--- config.mk ---
export PLATFORM = ihp-sg13g2
export DESIGN_NAME = axi_rd_arbiter
export DESIGN_NICKNAME = d
export VERILOG_FILES = /design/src/rtl/axi_rd_arbiter.sv
export SDC_FILE = /design/constraint.sdc
export NUM_CORES = 1
export LEC_CHECK = 0
export BUFFER_PORTS_ARGS = -buffer_cell sg13g2_buf_2
export CORE_AREA = 24 24 114 117
export DETAILED_ROUTE_END_ITERATION = 10
export DIE_AREA = 0 0 138 141
export MAX_ROUTING_LAYER = Metal4
export PLACE_DENSITY = 0.83
export SLEW_MARGIN = 30
export SYNTH_ARGS = -nofsm -noshare
export SYNTH_HDL_FRONTEND = slang
export SYNTH_SLANG_ARGS = --single-unit
export TNS_END_PERCENT = 10
--- constraint.sdc ---
create_clock -name aclk -period 0.9 [get_ports aclk]
set_clock_uncertainty 0.15 [all_clocks]
set_input_delay 0.09 -clock aclk [delete_from_list [all_inputs] [get_ports aclk]]
set_output_delay 0.09 -clock aclk [all_outputs]
set_load 0.02 [all_outputs]
--- src/rtl/axi_rd_arbiter.sv ---
// axi_rd_arbiter: round-robin two-requester AXI4 read arbiter with a single burst outstanding.
module axi_rd_arbiter #(
  parameter int ADDR_W = 32,
  parameter int DATA_W = 32
) (
  input  logic              aclk,
  input  logic              aresetn,
  input  logic              s0_arvalid,
  output logic              s0_arready,
  input  logic [ADDR_W-1:0] s0_araddr,
  input  logic [7:0]        s0_arlen,
  output logic              s0_rvalid,
  input  logic              s0_rready,
  output logic [DATA_W-1:0] s0_rdata,
  output logic [1:0]        s0_rresp,
  output logic              s0_rlast,
  input  logic              s1_arvalid,
  output logic              s1_arready,
  input  logic [ADDR_W-1:0] s1_araddr,
  input  logic [7:0]        s1_arlen,
  output logic              s1_rvalid,
  input  logic              s1_rready,
  output logic [DATA_W-1:0] s1_rdata,
  output logic [1:0]        s1_rresp,
  output logic              s1_rlast,
  output logic [ADDR_W-1:0] M_AXI_ARADDR,
  output logic [7:0]        M_AXI_ARLEN,
  output logic [2:0]        M_AXI_ARSIZE,
  output logic [1:0]        M_AXI_ARBURST,
  output logic              M_AXI_ARVALID,
  input  logic              M_AXI_ARREADY,
  input  logic              M_AXI_RVALID,
  input  logic [DATA_W-1:0] M_AXI_RDATA,
  input  logic [1:0]        M_AXI_RRESP,
  input  logic              M_AXI_RLAST,
  output logic              M_AXI_RREADY,
  output logic              gnt_owner,
  output logic              busy
);
  typedef enum logic [1:0] {IDLE, ADDR, DATA} state_t;
  state_t state_q, state_d;
  logic   owner_q, owner_d;
  logic   last_q, last_d;
  logic   sel0, sel1;
  always_ff @(posedge aclk or negedge aresetn) begin
    if (!aresetn) begin
      state_q <= IDLE;
      owner_q <= 1'b0;
      last_q  <= 1'b1;
    end else begin
      state_q <= state_d;
      owner_q <= owner_d;
      last_q  <= last_d;
    end
  end
  always_comb begin
    state_d = state_q;
    owner_d = owner_q;
    last_d  = last_q;
    case (state_q)
      IDLE: if (s0_arvalid | s1_arvalid) begin
        state_d = ADDR;
        // on a tie the requester not served last wins
        owner_d = (s0_arvalid & s1_arvalid) ? ~last_q : s1_arvalid;
      end
      ADDR: if (M_AXI_ARREADY) state_d = DATA;
      DATA: if (M_AXI_RVALID & M_AXI_RREADY & M_AXI_RLAST) begin
        state_d = IDLE;
        last_d  = owner_q;
      end
      default: state_d = IDLE;
    endcase
  end
  always_comb begin
    sel0          = (state_q == DATA) & ~owner_q;
    sel1          = (state_q == DATA) & owner_q;
    M_AXI_ARVALID = state_q == ADDR;
    M_AXI_ARADDR  = owner_q ? s1_araddr : s0_araddr;
    M_AXI_ARLEN   = owner_q ? s1_arlen : s0_arlen;
    M_AXI_ARSIZE  = 3'b010;
    M_AXI_ARBURST = 2'b01;
    s0_arready    = M_AXI_ARVALID & ~owner_q & M_AXI_ARREADY;
    s1_arready    = M_AXI_ARVALID & owner_q & M_AXI_ARREADY;
    M_AXI_RREADY  = (sel0 & s0_rready) | (sel1 & s1_rready);
    s0_rvalid     = sel0 & M_AXI_RVALID;
    s1_rvalid     = sel1 & M_AXI_RVALID;
    s0_rdata      = sel0 ? M_AXI_RDATA : '0;
    s1_rdata      = sel1 ? M_AXI_RDATA : '0;
    s0_rresp      = sel0 ? M_AXI_RRESP : 2'b00;
    s1_rresp      = sel1 ? M_AXI_RRESP : 2'b00;
    s0_rlast      = sel0 & M_AXI_RLAST;
    s1_rlast      = sel1 & M_AXI_RLAST;
    gnt_owner     = owner_q;
    busy          = state_q != IDLE;
  end
endmodule

* Word level (Yosys, flattened, before mapping) *
Index checks and enable logic that the tools add are counted.

word-level totals
  logic and storage cells = 43
  input port bits = 123
  register bits = 4
  output and inout port bits = 123

cells by class
  reduce and logical (&&, ||, !) cells = 5
  equality and inequality tests = 5
  bitwise gates (word level) = 19
  multiplexer cells = 11

operators with widths
  operator                                                                 count
  32-bit two-way mux                                                       3
  1-bit AND                                                                15
  2-bit two-way mux                                                        5
  8-bit two-way mux                                                        1
  2-bit case mux with 3 select lines                                       1
  2-bit inequality test, second input constant                             2
  2-bit AND reduction                                                      2
  3-bit AND reduction                                                      1
  2-bit by 1-bit equality test with 1-bit output, second input constant    1
  2-bit equality test, second input constant                               1
  2-bit zero test                                                          1
  2-bit by 1-bit inequality test with 1-bit output, second input constant  1
  1-bit NOT                                                                2
  1-bit bitwise OR                                                         2
  2-bit nonzero test                                                       1
  1-bit two-way mux                                                        1

* Depth between registers and ports, before layout *
Gate-level depths: netlist of run 1.

  word-level depth = 8
  gate-level depth with buffers = 5
  depth with buffers taken out = 3

* Worst setup path after synthesis of run 1 *
Ideal clock, no wire load.

  path type = register to register
  start point = reg owner_q, in the netlist gnt_owner
  end point = reg last_q
  path buffers = 1
  required time = 0.628 ns
  arrival = 0.790 ns
  path slack = -0.161 ns
  setup time = 0.122 ns
  stages on the path, launching flop included = 5
  clock period less this slack = 1.061 ns
  cell sequence = dfrbpq_1 -> buf_8 -> mux2_1 -> and4_1 -> mux2_1

on the way
  longest elaborated chain between the ends = 7
  elaborated cells between the ends (all ways) = 9
  classes of those cells = bitwise: 8; reduce/logical: 1

ends and longest elaborated chain
  what                                  line  RTL
  start, declared                       42    logic owner_q, owner_d;
  start signal, assigned                52    owner_q <= owner_d;
  1-bit NOT                             75    sel0 = (state_q == DATA) & ~owner_q;
  1-bit AND                             75
  1-bit AND                             84    M_AXI_RREADY = (sel0 & s0_rready) | (sel1 & s1_rready);
  1-bit bitwise OR                      84
  1-bit AND (2 in series)               67    DATA: if (M_AXI_RVALID & M_AXI_RREADY & M_AXI_RLAST) begin
  2-bit AND reduction (no source line)  -
  end signal, assigned                  53    last_q <= last_d;
  end, declared                         43    logic last_q, last_d;

Several ways; a longest one is shown, not always the timed one.
A chain may end at the register's enable or synchronous reset.

* Worst setup path after layout of run 1 *
  start point = reg state_q[0]
  end point = out s1_rdata[28]

on the way
  longest elaborated chain between the ends = 3

ends and longest elaborated chain
  what                    line  RTL
  start, declared         41    state_t state_q, state_d;
  start signal, assigned  51    state_q <= state_d;
  2-bit equality test     76    sel1 = (state_q == DATA) & owner_q;
  1-bit AND               76
  32-bit two-way mux      88    s1_rdata = sel1 ? M_AXI_RDATA : '0;
  end, declared           23    output logic [DATA_W-1:0] s1_rdata,

No other way between the ends.

==> results.txt, run 1 <==
final hold vios: 0
vias in the first global route: 2,014
critical path's slowest cell: dfrbpq_2
multiplexer share of the synthesized area: 37.17%
Reg area: 199.6 sq um
worst hold path cell count: 3
Slew HR: 96.37%
DIE HEIGHT: 141 um
synthesis-to-layout area growth: 165.8%
gr usage total: 12.81%
I/O Buffers: 240
max-cap check violation count: 0
Setup crit start kind: flop
Layout Utilization: 69.84%
Worst R2R End: last_q$_DFFE_PN1P_
LEAKAGE: 231.3 nW
setup ws final: -276.5 ps
Post-route DRC: 0
H-tree levels: 1
Finish-stage setup viols: 120
most used cell, CP: buf_8
first-pass GRT wire length: 18,600 um
initial antenna violation count: 0
Tcrit/Tclk final: 130.7%
Tmin final: 1176 ps
Worst Hold End: state_q[0]$_DFFE_PN0P_
Distinct cells, synth: 20
crit path DAT: 940 ps
routed vias: 2,013
fraction of final layout cells sized beyond drive strength 1: 69.05%
dpl cells: 408
WP buf/inv: 3
Compound-Gate Fraction of Synth Area: 2.212%
fin cells: 420
XOR/XNOR share of the synthesized area: 0%
worst r2r src: gnt_owner$_DFFE_PN0P_
Clk Latency, worst-skew pair: 150 ps
worst-path cell chain: nand2b_2 > nor2_2 > buf_8 > buf_8 > and2_1 > buf_8
number of well taps: 0
max-fanout violation count: 0
Routability Congestion: 0.8220
Simple-Gate Fraction of Synth Area: 38.14%
vias per cell: 4.793
critical path data required time: 660 ps
critical path's largest stage delay: 180 ps
status: finished, violations left
Max Freq: 850.0 MHz
Core ar.: 0.007804 sq mm
setup tns final: -25,500 ps
number of routed nets with antenna violations: 0
IO Count: 246
Synth area leader: mux2_1
largest family of logic cells by synthesized area: simple AND/OR/NAND/NOR gates
post-DP HPWL: 12,030 um
critical path endpoint category: output port
TritonRoute pass-1 iters: 4
part of the Yosys area used for sequential elements: 9.558%
RSZ-0062 raised after global routing: yes
area occupied by multi-input gates: 0.001628 sq mm
TritonCTS clock tree: built
Yosys top cell area share: 37.17%
critical path type: reg -> out
max-slew violation count: 0
Tightest Pin Transition: 91.01 ps
Mapped Cells: 156
R2R depth: 4
FILL cells: 358
CTS max path bufs: 2
R2R Setup Slk: -120 ps
crit-path max FO: 8
largest net degree at the start of global routing: 9
Synth Warn #: 1
Rows: 23
CP top delay family: simple AND/OR/NAND/NOR gates
failing checks: negative setup slack
final WL: 14,720 um
violation count after the first detailed-routing iteration: 129
CTS Sinks: 4
Final #Nets: 545
Overflow after GRT: 0
largest cells by area after synthesis: mux2_1 37%, and2_1 32%, dfrbpq_1 9.6%, buf_8 8.1%, buf_1 1.8%
Avg Synthesized Cell Area: 13.14 sq um
# diodes: 0
WL/cell: 35.05 um
Reg clk slew, reported paths: 30 ps
PD cells: 887.5 mW/mm^2
Starting Density: 26.27%
Post-Syn Area: 0.002050 sq mm
Root Buffer: buf_4
maximum vdd drop: 5.778 mV
CTS buffer count: 3
Worst Hold Class: in -> reg
DIE WIDTH: 138 um
Die ar.: 0.01946 sq mm
hold_sp: s0_arvalid
Synth Register Bits: 4
cell usage in the layout, fill, tap and decap left out:
| cell type | synthesis | final |
|---|---|---|
| a21oi_1 | 1 | 1 |
| and2_1 | 73 | 54 |
| and2_2 | 0 | 19 |
| and4_1 | 1 | 1 |
| buf_1 | 5 | 12 |
| buf_16 | 0 | 1 |
| buf_2 | 4 | 189 |
| buf_4 | 0 | 3 |
| buf_8 | 7 | 70 |
| dfrbpq_1 | 4 | 2 |
| dfrbpq_2 | 0 | 2 |
| dlygate4sd3_1 | 0 | 2 |
| inv_1 | 1 | 1 |
| inv_2 | 1 | 1 |
| mux2_1 | 42 | 42 |
| nand2_1 | 1 | 1 |
| nand2b_2 | 1 | 1 |
| nor2_1 | 2 | 2 |
| nor2_2 | 2 | 2 |
| nor2b_1 | 3 | 2 |
| nor2b_2 | 0 | 1 |
| nor3_1 | 1 | 1 |
| o21ai_1 | 4 | 4 |
| or2_2 | 1 | 1 |
| tiehi | 1 | 2 |
| tielo | 1 | 3 |
cell families (layout without fill, tap and decap cells):
logic type,count (synthesis),after routing
and+or+nand+nor,85,85
AOI/OAI and AO/OA,5,5
DFF,4,4
muxes,42,42
buffers and inverters,18,279
other,2,5
routing by layer:
metal	share of wire (%)	GRT usage [%]	vias up	routed length, um
Metal5	0	-	-	0
Metal4	2.6	0.3592	0	379
Metal3	37	12.32	50	5433
Metal2	61	25.91	934	8906
Metal1	-	-	1029	-
worst min-delay path: stages:
cell and delay (ps):
buf_2 60, nor3_1 40, nor2b_1 50
Yosys cell counts:
| cell | number |
|---|---|
| and2_1 | 73 |
| mux2_1 | 42 |
| buf_8 | 7 |
| buf_1 | 5 |
| buf_2 | 4 |
| dfrbpq_1 | 4 |
| o21ai_1 | 4 |
| nor2b_1 | 3 |
| nor2_1 | 2 |
| nor2_2 | 2 |
| a21oi_1 | 1 |
| and4_1 | 1 |
| inv_1 | 1 |
| inv_2 | 1 |
| nand2_1 | 1 |
| nand2b_2 | 1 |
| nor3_1 | 1 |
| or2_2 | 1 |
| tiehi | 1 |
| tielo | 1 |
cell type report:
class,instances,share of cell area [%]
flip-flops and latches,4,3.662
tie cells,5,0.6658
inverters,2,0.2330
repair buffers,274,64.78
clock buffers,3,0.7989
multi-input cells,132,29.86
registers in the layout, indices dropped and copies added, names as in the netlist:
signal and cells:
state_q 2, last_q 1, gnt_owner 1
worst max path at each step:
| stage | slack [ps] | start | endpoint | depth (start not counted) |
|---|---|---|---|---|
| after CTS | -240 | state_q[0]$_DFFE_PN0P_ | s0_rdata[21] | 6 |
| final | -280 | state_q[0]$_DFFE_PN0P_ | s1_rdata[28] | 6 |
| after global placement | -130 | state_q[0]$_DFFE_PN0P_ | s1_rdata[24] | 5 |
| after detailed placement | -180 | state_q[0]$_DFFE_PN0P_ | s1_rresp[0] | 5 |
| after global routing | -330 | state_q[0]$_DFFE_PN0P_ | s1_rdata[25] | 6 |
| after floorplan | -100 | gnt_owner$_DFFE_PN0P_ | last_q$_DFFE_PN1P_ | 4 |
through the flow:
stage	hold WS [ps]	instance area [sq um]	worst slack [ps]	total power [mW]
floorplan	37.01	2094	-100.7	2.451
global placement	126.4	4318	-125.3	3.746
detailed placement	138.0	4318	-175.6	3.788
CTS	4.656	5207	-239.2	4.614
global route	15.40	5450	-328.0	5.079
finish	2.766	5450	-276.5	4.837
where the power goes:
group          switching, mW  total (mW)  internal, mW
clock                 0.0463       0.167         0.121
combinational           1.82        4.26          2.43
sequential            0.0476       0.414         0.367
what timing repair did:
action | 4_1_cts | 5_1_grt
hold buffers | 2 | 0
setup endpoints to repair | 120 | 121
pin swaps | 29 | 13
endpoints found under the hold margin | 5 | 0
gates resized for setup | 58 | 25
setup buffers | 7 | 0
Power figures use the tool's default switching activity.
==> run 2, diff against run 1 <==
--- a/config.mk
+++ b/config.mk
@@ -7,6 +7,7 @@
 export LEC_CHECK = 0
 export BUFFER_PORTS_ARGS = -buffer_cell sg13g2_buf_2
 export CORE_AREA = 24 24 114 117
+export CTS_BUF_LIST = sg13g2_buf_8 sg13g2_buf_16
 export DETAILED_ROUTE_END_ITERATION = 10
 export DIE_AREA = 0 0 138 141
 export MAX_ROUTING_LAYER = Metal4
==> results.txt, run 2 (synthesis results as in run 1) <==
status: finished, violations left
failing checks: negative setup slack
most frequent cells in the layout: 190 x buf_2, 72 x buf_8, 56 x and2_1, 42 x mux2_1, 17 x and2_2
max-slew violation count: 0
post-DP HPWL: 12,030 um
max-cap check violation count: 0
TritonRoute pass-1 iters: 4
Tcrit/Tclk final: 125.7%
critical path's largest stage delay: 170 ps
PD cells: 913.4 mW/mm^2
CTS buffer count: 3
I/O Buffers: 240
wire length on Metal4: 307 um
Worst Hold Class: in -> reg
R2R depth: 3
vias in the first global route: 1,995
max FFs per register: 2
most used cell, CP: buf_8
Post-route DRC: 0
GRT Metal4 Usage: 0.3592%
RSZ-0062 raised after global routing: yes
Routability Congestion: 0.8220
number of routed nets with antenna violations: 0
Core ar.: 0.007804 sq mm
Reg clk slew, reported paths: 20 ps
CTS max path bufs: 2
fin cells: 417
critical path data required time: 660 ps
R2R Setup Slk: -80 ps
Final #Nets: 542
Metal3 usage: 12.35%
fraction of final layout cells sized beyond drive strength 1: 69.06%
DIE HEIGHT: 141 um
Overflow after GRT: 0
TritonCTS clock tree: built
crit path DAT: 890 ps
WP buf/inv: 3
final WL: 14,650 um
worst hold path cell count: 3
CTS Hold Bufs: 0
IO Count: 246
LEAKAGE: 232.3 nW
FILL cells: 363
critical path type: reg -> out
Clk Latency, worst-skew pair: 120 ps
Slew HR: 96.39%
commonest non-fill, non-tap cell in the layout: buf_2
Worst Hold End: gnt_owner$_DFFE_PN0P_
DIE WIDTH: 138 um
Max Freq: 883.9 MHz
Tightest Pin Transition: 90.64 ps
gr usage total: 12.77%
Setup crit start kind: flop
Worst R2R End: last_q$_DFFE_PN1P_
setup ws final: -231.3 ps
dpl cells: 408
WL/cell: 35.13 um
routed vias: 2,007
critical path's slowest cell: dfrbpq_2
Starting Density: 26.27%
Finish-stage setup viols: 118
most used routing layer: Metal2
Rows: 23
# diodes: 0
final hold vios: 0
hold_sp: s1_arvalid
Top reg by flops: state_q
Tmin final: 1131 ps
vias per cell: 4.813
largest net degree at the start of global routing: 9
worst r2r src: gnt_owner$_DFFE_PN0P_
critical path endpoint category: output port
number of well taps: 0
violation count after the first detailed-routing iteration: 148
initial antenna violation count: 0
Layout Utilization: 69.45%
synthesis-to-layout area growth: 164.3%
Metal3 WL: 5428 um
Final Power: 4.950 mW
Die ar.: 0.01946 sq mm
crit-path max FO: 8
CTS Sinks: 4
CP top delay family: simple AND/OR/NAND/NOR gates
max-fanout violation count: 0
maximum vdd drop: 10.59 mV
H-tree levels: 1
worst-path cell chain: nand2b_2 > nor2_2 > buf_8 > buf_8 > and2_1 > buf_8
first-pass GRT wire length: 18,480 um
Root Buffer: buf_8
Metal2 wire length: 8913 um
grt Metal2 use: 25.74%
## run 2: final cells by class
| type | count | area [sq um] | area share (%) |
|---|---|---|---|
| repair buffers | 271 | 3476 | 64.14 |
| inverters | 2 | 12.70 | 0.2343 |
| clock buffers | 3 | 70.76 | 1.306 |
| multi-input cells | 132 | 1624 | 29.96 |
| flip-flops and latches | 4 | 199.6 | 3.683 |
| tie cells | 5 | 36.29 | 0.6696 |
## run 2: worst max-delay path by stage
stage | to | from | depth (start not counted) | slack, ps
after floorplan | last_q$_DFFE_PN1P_ | gnt_owner$_DFFE_PN0P_ | 4 | -100
after global placement | s1_rdata[24] | state_q[0]$_DFFE_PN0P_ | 5 | -130
after detailed placement | s1_rresp[0] | state_q[0]$_DFFE_PN0P_ | 5 | -180
after CTS | s0_rdata[21] | state_q[0]$_DFFE_PN0P_ | 6 | -200
after global routing | s1_rdata[25] | state_q[0]$_DFFE_PN0P_ | 6 | -290
final | s0_rdata[25] | state_q[0]$_DFFE_PN0P_ | 6 | -230
## run 2: report_power, final
group          internal, mW  switching (mW)
sequential            0.367          0.0501
clock                 0.243          0.0610
combinational          2.41            1.81
total                  3.02            1.93
## run 2: worst register-to-register path, stage by stage (launching register included)
cell and delay [ps]:
dfrbpq_2 220, mux2_1 160, and4_1 180, mux2_1 160
## run 2: stage by stage
stage	setup WS (ps)	cell area (sq um)	TNS (ps)	hold slack, ps
finish	-231.3	5420	-20850	13.52
global route	-286.2	5420	-26590	20.54
CTS	-200.1	5180	-20410	13.05
detailed placement	-175.6	4318	-9752	138.0
global placement	-125.3	4318	-8247	126.4
floorplan	-100.7	2094	-5771	37.01
## run 2: repair_timing
item,in CTS,in global routing
pin swaps,29,13
setup buffers,6,0
gates resized for setup,57,23
endpoints found under the setup margin,119,121
## run 2: per-layer routing
metal   share of wire (%)  up-vias
Metal5                  0        -
Metal4                2.1        0
Metal3                 37       38
Metal2                 61      947
Metal1                  -     1022
==> run 3, diff against run 2 <==
--- a/config.mk
+++ b/config.mk
@@ -6,10 +6,10 @@
 export NUM_CORES = 1
 export LEC_CHECK = 0
 export BUFFER_PORTS_ARGS = -buffer_cell sg13g2_buf_2
-export CORE_AREA = 24 24 114 117
+export CORE_AREA = 17 17 107 110
 export CTS_BUF_LIST = sg13g2_buf_8 sg13g2_buf_16
 export DETAILED_ROUTE_END_ITERATION = 10
-export DIE_AREA = 0 0 138 141
+export DIE_AREA = 0 0 124 127
 export MAX_ROUTING_LAYER = Metal4
 export PLACE_DENSITY = 0.83
 export SLEW_MARGIN = 30
==> results.txt, run 3 (synthesis results as in run 1) <==
Max Freq: 876.4 MHz
Tightest Pin Transition: 88.33 ps
TritonCTS clock tree: built
maximum vdd drop: 14.92 mV
final hold vios: 0
hold_sp: s1_arvalid
CTS max path bufs: 2
Worst Hold Class: in -> reg
first-pass GRT wire length: 16,260 um
status: finished, violations left
worst r2r src: gnt_owner$_DFFE_PN0P_
most frequent cells in the layout: 214 x buf_2, 60 x and2_1, 53 x buf_8, 42 x mux2_1, 13 x and2_2
internal power: 3.023 mW
WL/cell: 28.08 um
synthesis-to-layout area growth: 156.9%
Routability Congestion: 0.7960
Finish-stage setup viols: 119
setup ws final: -241.0 ps
Overflow after GRT: 0
fraction of final layout cells sized beyond drive strength 1: 69.18%
clock share of power: 6.3%
Clk Latency, worst-skew pair: 120 ps
RSZ-0062 raised after global routing: yes
TritonRoute pass-1 iters: 4
Reg clk slew, reported paths: 20 ps
Final #Nets: 550
Core ar.: 0.008099 sq mm
Worst setup startpoint: state_q[0]$_DFFE_PN0P_
number of well taps: 0
Root Buffer: buf_8
Rows: 24
max-slew violation count: 0
PD cells: 928.0 mW/mm^2
Setup crit start kind: flop
LEAKAGE: 247.6 nW
Gate power share: 85.1%
routed vias: 1,987
final non-filler cell area: 0.005267 sq mm
Layout Utilization: 65.03%
crit-path max FO: 4
# diodes: 0
Tcrit/Tclk final: 126.8%
max-fanout violation count: 0
DIE WIDTH: 124 um
crit path DAT: 900 ps
initial antenna violation count: 0
critical path data required time: 660 ps
P_sw: 1.865 mW
Post-route DRC: 0
CTS Hold Bufs: 0
IO Count: 246
I/O Buffers: 240
final WL: 11,930 um
number of routed nets with antenna violations: 0
dpl cell area: 0.004447 sq mm
Starting Density: 25.31%
Tmin final: 1141 ps
violation count after the first detailed-routing iteration: 81
Top reg by flops: state_q
vias in the first global route: 2,035
commonest non-fill, non-tap cell in the layout: buf_2
critical path endpoint category: output port
CTS buffer count: 3
H-tree levels: 1
largest net degree at the start of global routing: 9
Seq pwr share: 8.6%
switching share of power: 38.15%
Slew HR: 96.48%
max FFs per register: 2
gr usage total: 13.47%
DIE HEIGHT: 127 um
failing checks: negative setup slack
Die ar.: 0.01575 sq mm
vias per cell: 4.675
post-DP HPWL: 10,230 um
FILL cells: 419
CTS Sinks: 4
critical path type: reg -> out
max-cap check violation count: 0
-- run 3: changes by cell type in the layout (fill, tap and decap cells not counted), sizes merged --
cell / change
buf: +8
-- run 3: stage by stage --
step / TNS (ps) / setup slack, ps / instances / power [mW] / hold WS [ps]
CTS: -21170 / -233.1 / 425 / 4.558 / 3.799
global route: -26020 / -303.3 / 425 / 5.150 / 21.92
floorplan: -5771 / -100.7 / 159 / 2.451 / 37.01
detailed placement: -7718 / -115.5 / 417 / 3.851 / 128.2
global placement: -6490 / -93.49 / 417 / 3.802 / 129.0
finish: -19800 / -241.0 / 425 / 4.888 / 8.113
-- run 3: what timing repair did --
action,4_1_cts,5_1_grt
cloned,0,0
resized for setup,35,29
setup endpoints to repair,120,121
pin swaps,12,6
setup buffers,5,0
-- run 3: routing by layer --
layer   routed length, um  GRT usage (%)  vias up
Metal1                  -              -     1043
Metal2               7666          28.63      918
Metal3               4134          12.26       26
Metal4                133              0        0
Metal5                  0              -        -
-- run 3: final cells by class --
class	instances	area (sq um)	share of cell area (%)
Sequential cell	4	199.6	3.789
Multi-Input combinational cell	132	1620	30.76
Tie cell	5	36.29	0.6889
Inverter	2	12.70	0.2411
Clock buffer	3	70.76	1.343
Timing Repair Buffer	279	3328	63.18
-- run 3: worst max-delay path, cell delays in order, from the launching register on --
cell,delay [ps]
dfrbpq_2,170
nand2b_2,120
nor2_2,90
buf_2,110
buf_2,90
and2_1,120
buf_8,90
-- run 3: path summary, 6_finish.rpt --
path | depth (start not counted) | slack (ps) | endpoint
max in group asynchronous | 1 | 560 | state_q[0]$_DFFE_PN0P_
setup reg to reg | 4 | -130 | last_q$_DFFE_PN1P_
hold reg to reg | 1 | 180 | last_q$_DFFE_PN1P_
hold / removal | 3 | 8 | gnt_owner$_DFFE_PN0P_
setup / recovery | 6 | -240 | s0_rdata[28]
min in group asynchronous | 1 | 20 | gnt_owner$_DFFE_PN0P_
-- run 3: power groups by stage --
| stage | Clock (mW) | Combinational, mW | Sequential [mW] |
|---|---|---|---|
| floorplan | 0 | 2.03 | 0.419 |
| CTS | 0.310 | 3.82 | 0.423 |
| global placement | 0 | 3.37 | 0.429 |
| finish | 0.306 | 4.16 | 0.420 |
| detailed placement | 0 | 3.42 | 0.429 |
| global route | 0.325 | 4.40 | 0.430 |
